$ cat src/rtl/wb_periph_pkg.sv
// Shared types and constants for the Wishbone peripheral interconnect.
// Holds the transfer FSM state type, the slave-index width helper and the
// default read data returned alongside an error response.
package wb_periph_pkg;

  typedef enum logic [1:0] {
    ST_IDLE   = 2'd0,
    ST_ACCESS = 2'd1,
    ST_RESP   = 2'd2
  } wb_mux_state_t;

  localparam logic [31:0] ERR_DATA_DEFAULT = 32'hDEAD_BEEF;

  // Number of address bits needed to pick one of nslv slaves (at least 1).
  function automatic int unsigned idx_width(input int unsigned nslv);
    return (nslv > 1) ? $clog2(nslv) : 1;
  endfunction

endpackage

$ cat src/rtl/wb_periph_timeout.sv
// Access watchdog for wb_periph_mux: counts cycles spent waiting on a slave
// and flags expiry once TIMEOUT cycles have elapsed without an acknowledge.
// Only instantiated when WB_PERIPH_MUX_TIMEOUT_EN is defined.
module wb_periph_timeout #(
  parameter int unsigned TIMEOUT = 255
) (
  input  logic clk_i,
  input  logic rst_i,
  input  logic i_run,
  output logic o_expired
);

  logic [15:0] r_count;

  // Count ACCESS cycles; the count sits at zero whenever no access is
  // running, so every new access starts from a cleared counter.
  always_ff @(posedge clk_i) begin
    if (rst_i || !i_run) begin
      r_count <= 16'd0;
    end else begin
      r_count <= r_count + 16'd1;
    end
  end

  assign o_expired = i_run && (r_count == 16'(TIMEOUT - 1));

endmodule

$ cat src/rtl/wb_periph_mux.sv
// Single-master, multi-slave Wishbone classic interconnect.
// Decodes the upstream address into a one-hot slave select, forwards the
// latched transfer to that slave and returns its data/ack upstream.  Requests
// outside the peripheral window complete at once with an error response.
// Optional feature: define WB_PERIPH_MUX_TIMEOUT_EN to bound the time spent
// waiting on a slave; expiry completes the transfer with an error.
module wb_periph_mux
  import wb_periph_pkg::*;
#(
  parameter int unsigned          ADDR_W   = 32,
  parameter int unsigned          DATA_W   = 32,
  parameter int unsigned          NSLV     = 4,
  parameter int unsigned          SEL_LSB  = 8,
  parameter logic [ADDR_W-1:0]    BASE     = '0,
  parameter int unsigned          TIMEOUT  = 255,
  parameter logic [DATA_W-1:0]    ERR_DATA = DATA_W'(ERR_DATA_DEFAULT)
) (
  input  logic                     clk_i,
  input  logic                     rst_i,
  input  logic [ADDR_W-1:0]        wbs_addr_i,
  input  logic [DATA_W-1:0]        wbs_wdata_i,
  input  logic                     wbs_wr_en_i,
  input  logic [DATA_W/8-1:0]      wbs_byte_en_i,
  input  logic                     wbs_stb_i,
  input  logic                     wbs_cyc_i,
  output logic                     wbs_ack_o,
  output logic                     wbs_err_o,
  output logic [DATA_W-1:0]        wbs_rdata_o,
  output logic [ADDR_W-1:0]        wbm_addr_o,
  output logic [DATA_W-1:0]        wbm_wdata_o,
  output logic                     wbm_wr_en_o,
  output logic [DATA_W/8-1:0]      wbm_byte_en_o,
  output logic [NSLV-1:0]          wbm_stb_o,
  output logic [NSLV-1:0]          wbm_cyc_o,
  input  logic [NSLV-1:0]          wbm_ack_i,
  input  logic [NSLV*DATA_W-1:0]   wbm_rdata_i
);

  localparam int unsigned IDX_W  = idx_width(NSLV);
  localparam int unsigned UP_LSB = SEL_LSB + IDX_W;
  localparam int unsigned UP_W   = ADDR_W - UP_LSB;

  wb_mux_state_t r_state;
  wb_mux_state_t w_next;

  logic [ADDR_W-1:0]   r_addr;
  logic [DATA_W-1:0]   r_wdata;
  logic                r_wr_en;
  logic [DATA_W/8-1:0] r_byte_en;
  logic [IDX_W-1:0]    r_idx;
  logic                r_err;
  logic [DATA_W-1:0]   r_rdata;

  logic                w_req;
  logic                w_hit;
  logic                w_sel_ack;
  logic [DATA_W-1:0]   w_sel_rdata;
  logic [NSLV-1:0]     w_onehot;
  logic                w_access;
  logic                w_expired;

  assign w_req       = wbs_cyc_i & wbs_stb_i;
  assign w_hit       = (wbs_addr_i[ADDR_W-1:UP_LSB] == BASE[UP_W-1:0]);
  assign w_sel_ack   = wbm_ack_i[r_idx];
  assign w_sel_rdata = wbm_rdata_i[r_idx*DATA_W +: DATA_W];
  assign w_onehot    = NSLV'(1) << r_idx;
  assign w_access    = (r_state == ST_ACCESS);

`ifdef WB_PERIPH_MUX_TIMEOUT_EN
  wb_periph_timeout #(
    .TIMEOUT (TIMEOUT)
  ) u_timeout (
    .clk_i     (clk_i),
    .rst_i     (rst_i),
    .i_run     (w_access),
    .o_expired (w_expired)
  );
`else
  assign w_expired = 1'b0;
`endif

  // FSM state register.
  always_ff @(posedge clk_i) begin
    if (rst_i) begin
      r_state <= ST_IDLE;
    end else begin
      r_state <= w_next;
    end
  end

  // Next-state decode; a master abort takes priority over a slave ack so
  // that an abandoned cycle never produces an upstream acknowledge.
  always_comb begin
    w_next = r_state;
    case (r_state)
      ST_IDLE: begin
        if (w_req) begin
          w_next = w_hit ? ST_ACCESS : ST_RESP;
        end
      end
      ST_ACCESS: begin
        if (!wbs_cyc_i) begin
          w_next = ST_IDLE;
        end else if (w_sel_ack || w_expired) begin
          w_next = ST_RESP;
        end
      end
      ST_RESP: begin
        w_next = ST_IDLE;
      end
      default: begin
        w_next = ST_IDLE;
      end
    endcase
  end

  // Transfer datapath: latch the request in IDLE, capture the response on the
  // way into RESP, and drop the write qualifiers once the transfer completes.
  always_ff @(posedge clk_i) begin
    if (rst_i) begin
      r_addr    <= '0;
      r_wdata   <= '0;
      r_wr_en   <= 1'b0;
      r_byte_en <= '0;
      r_idx     <= '0;
      r_err     <= 1'b0;
      r_rdata   <= '0;
    end else begin
      if (r_state == ST_IDLE && w_req) begin
        r_addr    <= wbs_addr_i;
        r_wdata   <= wbs_wdata_i;
        r_wr_en   <= wbs_wr_en_i;
        r_byte_en <= wbs_byte_en_i;
        r_idx     <= wbs_addr_i[SEL_LSB +: IDX_W];
        if (!w_hit) begin
          r_err   <= 1'b1;
          r_rdata <= ERR_DATA;
        end
      end
      if (w_access && w_next == ST_RESP) begin
        if (w_sel_ack) begin
          r_err   <= 1'b0;
          r_rdata <= w_sel_rdata;
        end else begin
          r_err   <= 1'b1;
          r_rdata <= ERR_DATA;
        end
      end
      if (w_next == ST_RESP) begin
        r_wr_en   <= 1'b0;
        r_byte_en <= '0;
      end
    end
  end

  assign wbs_ack_o     = (r_state == ST_RESP);
  assign wbs_err_o     = wbs_ack_o & r_err;
  assign wbs_rdata_o   = r_rdata;
  assign wbm_addr_o    = r_addr;
  assign wbm_wdata_o   = r_wdata;
  assign wbm_wr_en_o   = r_wr_en;
  assign wbm_byte_en_o = r_byte_en;
  assign wbm_stb_o     = w_access ? w_onehot : '0;
  assign wbm_cyc_o     = w_access ? w_onehot : '0;

endmodule

$ cat config.mk
export PLATFORM = asap7
export DESIGN_NAME = wb_periph_mux
export DESIGN_NICKNAME = d
export VERILOG_FILES = /design/src/rtl/wb_periph_pkg.sv /design/src/rtl/wb_periph_timeout.sv /design/src/rtl/wb_periph_mux.sv
export SDC_FILE = /design/constraint.sdc
export NUM_CORES = 1
export LEC_CHECK = 0
export BUFFER_PORTS_ARGS = -buffer_cell BUFx2_ASAP7_75t_R
export CAP_MARGIN = 10
export CORE_MARGIN = 1.5
export CORE_UTILIZATION = 30
export CORNER = TC
export DETAILED_ROUTE_END_ITERATION = 16
export GPL_ROUTABILITY_DRIVEN = 0
export MAX_ROUTING_LAYER = M5
export PLACE_DENSITY = 0.62
export SYNTH_ARGS = -nofsm -noshare
export SYNTH_HDL_FRONTEND = slang
export SYNTH_SLANG_ARGS = --single-unit
$ cat constraint.sdc
# times in ps, capacitances in fF
create_clock -name clk_i -period 260 [get_ports clk_i]
set_input_delay 0 -clock clk_i [delete_from_list [all_inputs] [get_ports clk_i]]
set_output_delay 0 -clock clk_i [all_outputs]
set_load 5 [all_outputs]
# --- Word level (Yosys, flattened, before mapping) ---
# Index checks and enable logic that the tools add are counted.
classes:
  reduce_logical: 7
  n_bitwise: 2
  mux: 16
  eq_ne: 4
  shift: 2
  order_cmp: 1
op_table:
  columns: ["operator", "count"]
  rows:
  - ["32-bit 2-to-1 mux", 4]
  - ["128-bit by 8-bit indexed part select with 32-bit output", 1]
  - ["22-bit logical NOT", 1]
  - ["2-bit 2-to-1 mux", 4]
  - ["1-bit 2-to-1 mux", 5]
  - ["2-bit equality test (second input constant)", 2]
  - ["4-bit 2-to-1 mux", 1]
  - ["2-bit case mux with 2 select lines", 1]
  - ["1-bit by 2-bit left shift with 4-bit output (first input constant)", 1]
  - ["2-bit by 3-bit less-than comparator with 1-bit output (second input constant)", 1]
  - ["1-bit bitwise AND", 2]
  - ["1-bit binary-select mux with 2-bit select", 1]
  - ["2-bit by 1-bit equality test with 1-bit output (second input constant)", 1]
  - ["1-bit logical AND", 2]
  - ["2-bit logical NOT", 1]
  - ["2-bit by 1-bit != test with 1-bit output (second input constant)", 1]
  - ["2-bit AND reduction", 1]
  - ["2-bit nonzero test", 1]
  - ["2-bit OR reduction", 1]
totals:
  out_inout_bits: 111
  ff_bits: 106
  in_bits: 205
  word_cells: 40

# --- Depth between registers and ports, before layout ---
# Gate-level depths: netlist (run 1).
depth:
  ltp_word: 9
  mapped_depth: 7
  ltp_nobuf: 4

# --- Worst setup path after synthesis (run 1) ---
# OpenSTA, ideal clock, no wires.
synth_timing:
  kind: "flip-flop to output port"
  start: "register, netlist name wbm_addr_o[9]"
  end: "output wbm_stb_o[2]"
  path_stages_with_launch: 6
  path_slack_ps: -4.5
  t_arrival_ps: 264.5
  path_buffers: 3
  required_ps: 260.0
  path_cell_list: "DFFHQNx1 BUFx3 INVx2 BUFx2 AND3x1 BUFx2"
synth_lines:
  columns: ["element", "line", "rtl"]
  rows:
  - ["to (decl)", "wb_periph_mux.sv:33", "output logic [NSLV-1:0] wbm_stb_o,"]

==> run_results.csv, run 1 <==
group,metric,value,unit
placement,io_buffers,315,
placement,dp_cells,1142,
worst_setup_path,timing.rr.start,"wbm_addr_o[9]$_SDFFE_PP0P_",
clock_tree,clock-sinks,104,
power,powerDensity,8950,mW/mm^2
global_route,busiest_layer,"M2",
worst_setup_path,cp.depth,5,
placement,pre_cts_ws,12.3,ps
worst_setup_path,end_kind,"flop",
clock_tree,cts_tree,"done",
clock_tree,insertion_delay,69,ps
final_layout,nets,1532,
route,detail_route.wl_per_cell,2.09,microns
sta,maxSlewHeadroom,0.435,
outcome,status,"finished, violations left",
synthesis,synth.net_count,940,
synthesis,synth_area_leaders,"DFFHQNx1, OA211x2, OR2x2",
worst_setup_path,crit_required,310,ps
sta,finClkSkew,7.09,ps
floorplanning,num_rows,63,
sta,finalCritPeriodShare,1.09,
synthesis,synth.yosys.seq_area_share,0.335,
clock_tree,h-tree-depth,3,
global_route,track_usage,0.108,
sta,fin_setup_tns,-250,ps
global_route,use_m4,0.0272,
synthesis,syn_area,90.4,sq um
clock_tree,numCtsBuffers,9,
worst_setup_path,crit_arrival,333,ps
sta,finalHoldViolCount,0,
route,drt_iter0_markers,141,
hold_path,hold_path.class,"input pin to flop",
global_route,grt_first_pass_wirelength,4390,microns
worst_setup_path,reg2reg_depth,5,
clock_tree,clkSlewWorstSetupHoldPaths,35,ps
final_layout,area_growth,56.7,%
worst_setup_path,slowest_delay,78,ps
placement,placed_cell_area,116,sq um
sta,rsz0062_at_grt,"true",
outcome,violations,"negative setup slack",
route,ant_nets,0,
route,firstDrtPassIters,4,
synthesis,synthArstFlopShare,0,
worst_setup_path,crit_path_top_delay_cell,"DFFHQNx3",
worst_setup_path,critPathKind,"flop to flop",
synthesis,synth_cells,735,
floorplanning,fp.dieArea,415,sq um
sta,fmax,3530,MHz
final_layout,instances_no_fill,1457,
hold_path,min_to,"wbs_rdata_o[1]$_SDFFE_PP0P_",
synthesis,synth_top_area_share,0.335,
synthesis,synth_warnings,1,
final_layout,drive_above_1_share,0.688,
hold_path,hold_path_startpoint,"wbm_rdata_i[33]",
power,total_power,0.00127,W
sta,worst_pin_slew,181,ps
route,vias_per_cell,6.28,
worst_setup_path,critPathLaunchType,"flop",
floorplanning,core-area,295,sq um
floorplanning,start_util,0.307,
synthesis,synth.top_cells.by_count,"INVx1, OA211x2, DFFHQNx1, OR2x2, BUFx2",
power,vdd_drop_max,0.00396,V
placement,dp_hpwl,2160,microns
power,power_leakage,134,nW
worst_setup_path,r2r_end,"wbs_rdata_o[28]$_SDFFE_PP0P_",
synthesis,synth_top_flop_cell,"DFFHQNx1",
sta,setup_viol,27,
hold_path,holdPathStages,6,
synthesis,yosys.cell_count.top_type,"INVx1",
worst_setup_path,cp_cell_sequence,"BUFx4f -> BUFx8 -> OA211x2 -> AO21x1 -> AOI221x1",
global_route,grtUsagem3,0.162,
global_route,grt-ovfl-total,0,
synthesis,ys_seq_elements,104,
synthesis,yosys.area.top_type,"DFFHQNx1",
floorplanning,fp.dieW,20.4,microns
final_layout,n_antenna_cell,0,
global_route,grt_max_degree,63,
floorplanning,io_pins,316,
worst_setup_path,critical_path_buf_inv_count,2,
synthesis,ys_types,27,
final_layout,fillers,1446,
clock_tree,ctsRootBufferMaster,"BUFx4",
flow_run,maxCapViolations,0,
sta,layout_min_cycle_time,283,ps
clock_tree,cts_buffer_depth,2,
sta,slew_viol_final,0,
route,num_vias,9145,
route,drc_errors,0,
worst_setup_path,cp_top_family,"compound AO/OA/AOI/OAI gates",
global_route,grt_pass1_vias,8628,
worst_setup_path,r2r_slack,-23,ps
sta,setup_slack,-23.0,ps
route,routed_wl,3040,microns
final_layout,final_area,142,sq um
worst_setup_path,cp_max_fo,61,
synthesis,synth.avg_cell_area,0.123,sq um
floorplanning,fp.dieH,20.4,microns
global_route,grt_util_m2,0.171,
-- report_power, final --
part	internal (W)	switching (W)
Clock	0.000151	0.000172
Sequential	0.000504	0.0000112
Combinational	0.000225	0.000205
Total	0.000880	0.000388
-- per-stage QoR --
stage	hold slack, ps	util
final	2.85	0.481
after global routing	0.0216	0.481
after CTS	-14.6	0.461
after detailed placement	36.1	0.393
after global placement	36.2	0.393
after floorplan	19.4	-
-- per-layer routing --
layer	share of wire	routed length, microns
M2	0.34	1040
M3	0.46	1410
M4	0.10	314
M5	0.090	274
M6	0	0
M7	0	0
-- registers in the layout, summed over array words and instances, names as in the netlist --
name / cells
r_err: 1
r_state: 2
wbm_addr_o: 32
wbm_byte_en_o: 4
wbm_wdata_o: 32
wbm_wr_en_o: 1
wbs_rdata_o: 32
-- worst max-delay path by stage --
stage | end | start
6_report | wbs_rdata_o[28]$_SDFFE_PP0P_ | wbm_addr_o[9]$_SDFFE_PP0P_
3_5_place_dp | wbs_rdata_o[10]$_SDFFE_PP0P_ | wbm_addr_o[9]$_SDFFE_PP0P_
4_1_cts | wbs_rdata_o[28]$_SDFFE_PP0P_ | wbm_addr_o[9]$_SDFFE_PP0P_
5_1_grt | wbs_rdata_o[27]$_SDFFE_PP0P_ | wbm_addr_o[9]$_SDFFE_PP0P_
3_3_place_gp | wbs_rdata_o[5]$_SDFFE_PP0P_ | wbm_addr_o[9]$_SDFFE_PP0P_
2_1_floorplan | r_state[1]$_SDFF_PP0_ | wbm_addr_o[8]$_SDFFE_PP0P_
-- layout make-up --
class | instances | area, sq um | area share
multi-input cells | 404 | 47.9 | 0.338
clock inverters | 3 | 0.539 | 0.00381
well taps | 126 | 3.67 | 0.0259
clock buffers | 12 | 1.87 | 0.0132
repair buffers | 653 | 50.6 | 0.357
inverters | 155 | 6.91 | 0.0488
flip-flops and latches | 104 | 30.4 | 0.214
-- tightest hold or removal path, cell delays in order --
cell,delay (ps)
BUFx2,15
NAND2x1,8
OA211x2,21
BUFx2,17
AO21x1,15
AOI221x1,14
-- cells by family after synthesis --
group / after synthesis / synth area share
AOI/OAI and AO/OA: 229 / 0.351
buffers and inverters: 227 / 0.140
and+or+nand+nor: 175 / 0.174
DFF: 104 / 0.335
-- timing repair --
item | 4_1_cts | 5_1_grt
gates cloned | 0 | 2
resized for setup | 9 | 28
endpoints found under the setup margin | 9 | 55
hold buffers | 233 | 56
hold endpoints to repair | 103 | 35
pin swaps | 0 | 1
setup buffers | 3 | 7
-- cell usage in the layout (no fill, tap or decap), types with 6 or more instances in the layout --
master,netlist,final
DFFHQNx1,104,103
OR2x2,86,86
BUFx6f,5,21
OAI21x1,25,25
OA211x2,107,107
AO21x1,24,24
AOI211x1,6,6
AOI221x1,24,24
BUFx3,8,23
BUFx4,0,11
BUFx2,57,597
NOR2x1,16,16
OA31x2,32,32
NAND2x1,48,48
OR4x1,10,10
INVx1,153,150
Power figures use the tool's default switching activity.
==> inputs of run 2 (changes only) <==
--- a/config.mk
+++ b/config.mk
@@ -12,2 +12,3 @@
 export CORNER = TC
+export CTS_CLUSTER_SIZE = 14
 export DETAILED_ROUTE_END_ITERATION = 16
@@ -15,3 +16,3 @@
 export MAX_ROUTING_LAYER = M5
-export PLACE_DENSITY = 0.62
+export PLACE_DENSITY = 0.56
 export SYNTH_ARGS = -nofsm -noshare
==> constraint.sdc (replaced) <==
# times in ps, capacitances in fF
create_clock -name clk_i -period 260 [get_ports clk_i]
set_input_delay 52 -clock clk_i [delete_from_list [all_inputs] [get_ports clk_i]]
set_output_delay 52 -clock clk_i [all_outputs]
set_load 5 [all_outputs]
==> run_results.csv, run 2 (synthesis results as in run 1) <==
group,metric,value,unit
final_layout,final_area,126,sq um
final_layout,area_growth,39.6,%
worst_setup_path,reg2reg_depth,9,
flow_run,maxCapViolations,0,
worst_setup_path,end_kind,"output pin",
sta,maxSlewHeadroom,0.648,
outcome,violations,"negative setup slack",
worst_setup_path,critPathKind,"flop to output pin",
floorplanning,fp.dieW,20.4,microns
placement,dp_cells,1138,
outcome,status,"finished, violations left",
clock_tree,ctsRootBufferMaster,"BUFx4",
power,total_power,0.00119,W
sta,fin_setup_tns,-1715,ps
sta,fmax,3250,MHz
clock_tree,h-tree-depth,3,
final_layout,n_antenna_cell,0,
sta,finalCritPeriodShare,1.18,
clock_tree,cts_buffer_depth,2,
route,drc_errors,0,
placement,io_buffers,315,
sta,setup_slack,-47.2,ps
power,powerDensity,9390,mW/mm^2
route,drt_iter0_markers,175,
final_layout,drive_above_1_share,0.611,
sta,hold_slack,9.95,ps
final_layout,final_common_cell,"BUFx2",
clock_tree,insertion_delay,70,ps
power,power_leakage,125,nW
clock_tree,clock-sinks,104,
placement,placed_cell_area,116,sq um
worst_setup_path,critPathLaunchType,"flop",
floorplanning,core-area,295,sq um
clock_tree,cts_tree,"done",
global_route,grt-ovfl-total,0,
sta,finalHoldViolCount,0,
sta,rsz0062_at_grt,"true",
placement,dp_hpwl,2160,microns
floorplanning,fp.dieH,20.4,microns
final_layout,instances_no_fill,1186,
final_layout,nets,1260,
power,vdd_drop_max,0.00372,V
route,detail_route.wl_per_cell,2.46,microns
hold_path,holdPathStages,2,
final_layout,final_cell_mix,"BUFx2, INVx1, OA211x2",
global_route,track_usage,0.107,
floorplanning,fp.dieArea,415,sq um
worst_setup_path,crit_arrival,255,ps
floorplanning,io_pins,316,
worst_setup_path,cp_max_fo,3,
floorplanning,start_util,0.307,
global_route,grt_first_pass_wirelength,4250,microns
hold_path,hold_path.class,"input pin to flop",
sta,setup_viol,51,
sta,slew_viol_final,0,
route,routed_wl,2920,microns
worst_setup_path,crit_required,208,ps
route,ant_nets,0,
floorplanning,num_rows,63,
route,num_vias,7875,
sta,layout_min_cycle_time,307,ps
route,firstDrtPassIters,4,
sta,worst_pin_slew,113,ps
clock_tree,clkSlewWorstSetupHoldPaths,38,ps
clock_tree,hold_buffers,0,
route,vias_per_cell,6.64,
global_route,grt_pass1_vias,7424,
global_route,grt_max_degree,50,
sta,finClkSkew,6.09,ps
clock_tree,numCtsBuffers,9,
run 2: report_power, final:
group	internal [W]	switching, W	leakage (nW)	total (W)
clock	0.0000883	0.000202	2.36	0.000290
combinational	0.000191	0.000190	99.5	0.000382
sequential	0.000503	0.0000103	23.4	0.000514
run 2: worst max-delay path: stages, from the launching register on:
cell      delay (ps)
DFFHQNx3          80
BUFx6f            26
OR4x1             39
INVx2             15
BUFx4f            23
run 2: stage by stage:
stage | utilization | setup slack (ps)
after floorplan | - | -3.11
after detailed placement | 0.394 | -9.26
after global routing | 0.428 | -58.4
after global placement | 0.394 | -8.53
final | 0.428 | -47.2
after CTS | 0.425 | -50.5
run 2: per-layer routing:
layer | track usage | wire length [microns] | vias up
M6 | - | 0 | 0
M3 | 0.151 | 1250 | 491
M1 | - | - | 3094
M2 | 0.179 | 1100 | 4074
M7 | - | 0 | -
M4 | 0.0302 | 273 | 216
M5 | 0.0476 | 293 | 0
run 2: layout make-up:
| cell class | count | area, sq um |
|---|---|---|
| fill | 1577 | 169 |
| multi-input combinational | 404 | 48.1 |
| timing repair buffer | 381 | 34.5 |
| sequential | 104 | 30.4 |
| inverter | 155 | 6.95 |
| tap | 126 | 3.67 |
| clock inverter | 7 | 1.78 |
| clock buffer | 9 | 0.919 |
run 2: timing repair:
action                                  CTS  global route
cloned                                   10             2
setup buffers                            21             1
pin swaps                                21             7
gates resized for setup                  75             8
endpoints found under the setup margin   32            53
run 2: path summary, 6_finish.rpt:
path	slack [ps]	end	from
max	-47	wbm_stb_o[3]	wbm_addr_o[9]$_SDFFE_PP0P_
min reg2reg	58	r_err$_SDFFE_PP0P_	r_err$_SDFFE_PP0P_
min	10	wbm_addr_o[3]$_SDFFE_PP0P_	wbs_addr_i[3]
max reg2reg	-44	wbs_rdata_o[22]$_SDFFE_PP0P_	wbm_addr_o[9]$_SDFFE_PP0P_
==> inputs of run 3 (changes only) <==
Settings changed: REMOVE_ABC_BUFFERS from default to 1.
==> run_results.csv, run 3 (synthesis results as in run 1) <==
group,metric,value,unit
global_route,grt_first_pass_wirelength,4140,microns
worst_setup_path,cp_common_cell,"BUFx6f",
route,firstDrtPassIters,3,
floorplanning,start_util,0.307,
final_layout,drive_above_1_share,0.608,
floorplanning,fp.dieW,20.4,microns
worst_setup_path,reg2reg_depth,8,
sta,worst_pin_slew,102,ps
worst_setup_path,crit_required,208,ps
sta,fmax,3330,MHz
worst_setup_path,crit_arrival,248,ps
worst_setup_path,critPathKind,"flop to output pin",
final_layout,fillers,1545,
floorplanning,num_rows,63,
final_layout,nets,1262,
clock_tree,insertion_delay,69,ps
sta,setup_slack,-40.1,ps
worst_setup_path,crit_path_top_delay_cell,"DFFHQNx3",
placement,placed_cell_area,116,sq um
clock_tree,ctsRootBufferMaster,"BUFx4",
sta,slew_viol_final,0,
route,num_vias,7826,
worst_setup_path,cp.depth,4,
route,ant_nets,0,
sta,setup_viol,104,
floorplanning,fp.dieArea,415,sq um
worst_setup_path,slowest_delay,77,ps
final_layout,layout.area.seq,30.4,sq um
clock_tree,clkSlewWorstSetupHoldPaths,36,ps
floorplanning,fp.dieH,20.4,microns
clock_tree,cts_buffer_depth,2,
worst_setup_path,cp_top_family,"flip-flops",
final_layout,area_growth,36.3,%
outcome,status,"finished, violations left",
worst_setup_path,cp_max_fo,4,
floorplanning,io_pins,316,
route,drc_errors,0,
final_layout,final_common_cell,"BUFx2",
route,routed_wl,2930,microns
floorplanning,core-area,295,sq um
worst_setup_path,end_kind,"output pin",
final_layout,multi_input_area,47.7,sq um
worst_setup_path,critPathLaunchType,"flop",
clock_tree,h-tree-depth,3,
sta,layout_min_cycle_time,300,ps
hold_path,hold_path.class,"input pin to flop",
final_layout,n_antenna_cell,0,
worst_setup_path,critical_path_buf_inv_count,3,
outcome,violations,"negative setup slack",
final_layout,instances_no_fill,1188,
power,vdd_drop_max,0.00353,V
power,power_leakage,118,nW
route,drt_iter0_markers,111,
placement,dp_cells,1146,
sta,finalHoldViolCount,0,
global_route,track_usage,0.105,
worst_setup_path,cp_cell_sequence,"BUFx6f -> OR4x1 -> INVx2 -> BUFx6f",
sta,finClkSkew,4.89,ps
clock_tree,clock-sinks,104,
global_route,grt-ovfl-total,0,
clock_tree,hold_buffers,0,
sta,rsz0062_at_grt,"true",
global_route,grt_max_degree,62,
route,detail_route.wl_per_cell,2.47,microns
placement,io_buffers,315,
final_layout,final_cell_mix,"BUFx2, INVx1, OA211x2",
placement,dp_hpwl,2170,microns
sta,maxSlewHeadroom,0.680,
flow_run,maxCapViolations,0,
final_layout,final_core_util,0.418,
final_layout,final_area,123,sq um
global_route,grt_pass1_vias,7321,
clock_tree,numCtsBuffers,9,
power,powerDensity,9500,mW/mm^2
route,vias_per_cell,6.59,
clock_tree,cts_tree,"done",
hold_path,holdPathStages,2,
sta,finalCritPeriodShare,1.15,
run 3: cell types whose count changed in the layout (fill, tap and decap cells not counted), moves of 3 or more:
| cell | before | now |
|---|---|---|
| BUFx12f | 13 | 6 |
| BUFx16f | 3 | 0 |
| BUFx3 | 23 | 34 |
| BUFx4f | 2 | 5 |
run 3: per-stage QoR:
step / total power (W) / worst slack, ps / TNS, ps / hold WS [ps]
6_report: 0.00117 / -40.1 / -1772 / 9.67
5_1_grt: 0.00121 / -50.9 / -2562 / 3.59
4_1_cts: 0.00117 / -44.1 / -1175 / 7.84
3_5_place_dp: 0.000880 / -8.68 / -60.5 / 60.1
3_3_place_gp: 0.000880 / -7.25 / -47.3 / 60.1
2_1_floorplan: 0.000752 / -491 / -29033 / 47.7
run 3: final cells by class:
type                    count  area share
clock buffers               9     0.00745
well taps                 126      0.0298
multi-input cells         404       0.387
flip-flops and latches    104       0.246
clock inverters             7      0.0119
repair buffers            383       0.262
inverters                 155      0.0557
run 3: path summary, 6_finish.rpt:
kind | start | end | slack, ps
worst max-delay path | wbm_addr_o[9]$_SDFFE_PP0P_ | wbm_stb_o[3] | -40
worst min-delay path | wbs_addr_i[3] | wbm_addr_o[3]$_SDFFE_PP0P_ | 10
worst max register to register | wbm_addr_o[9]$_SDFFE_PP0P_ | wbs_rdata_o[28]$_SDFFE_PP0P_ | -27
worst min register to register | r_err$_SDFFE_PP0P_ | r_err$_SDFFE_PP0P_ | 59
run 3: power breakdown:
part	total, W	switching (W)	internal [W]
sequential	0.000513	0.0000103	0.000503
combinational	0.000365	0.000187	0.000178
clock	0.000292	0.000204	0.0000878
run 3: worst reg2reg max path, stage by stage (launching register included):
cell and delay [ps]:
DFFHQNx3 77, BUFx3 26, BUFx3 22, NAND2x1 13, OA211x2 44, NOR3x1 21, BUFx6f 26, BUFx6f 25
AOI221x1 19
run 3: repair_timing:
item / CTS / global route
gates cloned: 3 / 5
pin swaps: 2 / 2
setup buffers: 13 / 6
setup endpoints to repair: 25 / 90
resized for setup: 36 / 21
run 3: per-layer routing:
layer,global-route usage,wire (microns),part of all wire
M4,0.0474,440,0.15
M7,-,0,0
M5,0.0314,173,0.059
M6,-,0,0
M2,0.188,1180,0.40
M3,0.134,1140,0.39
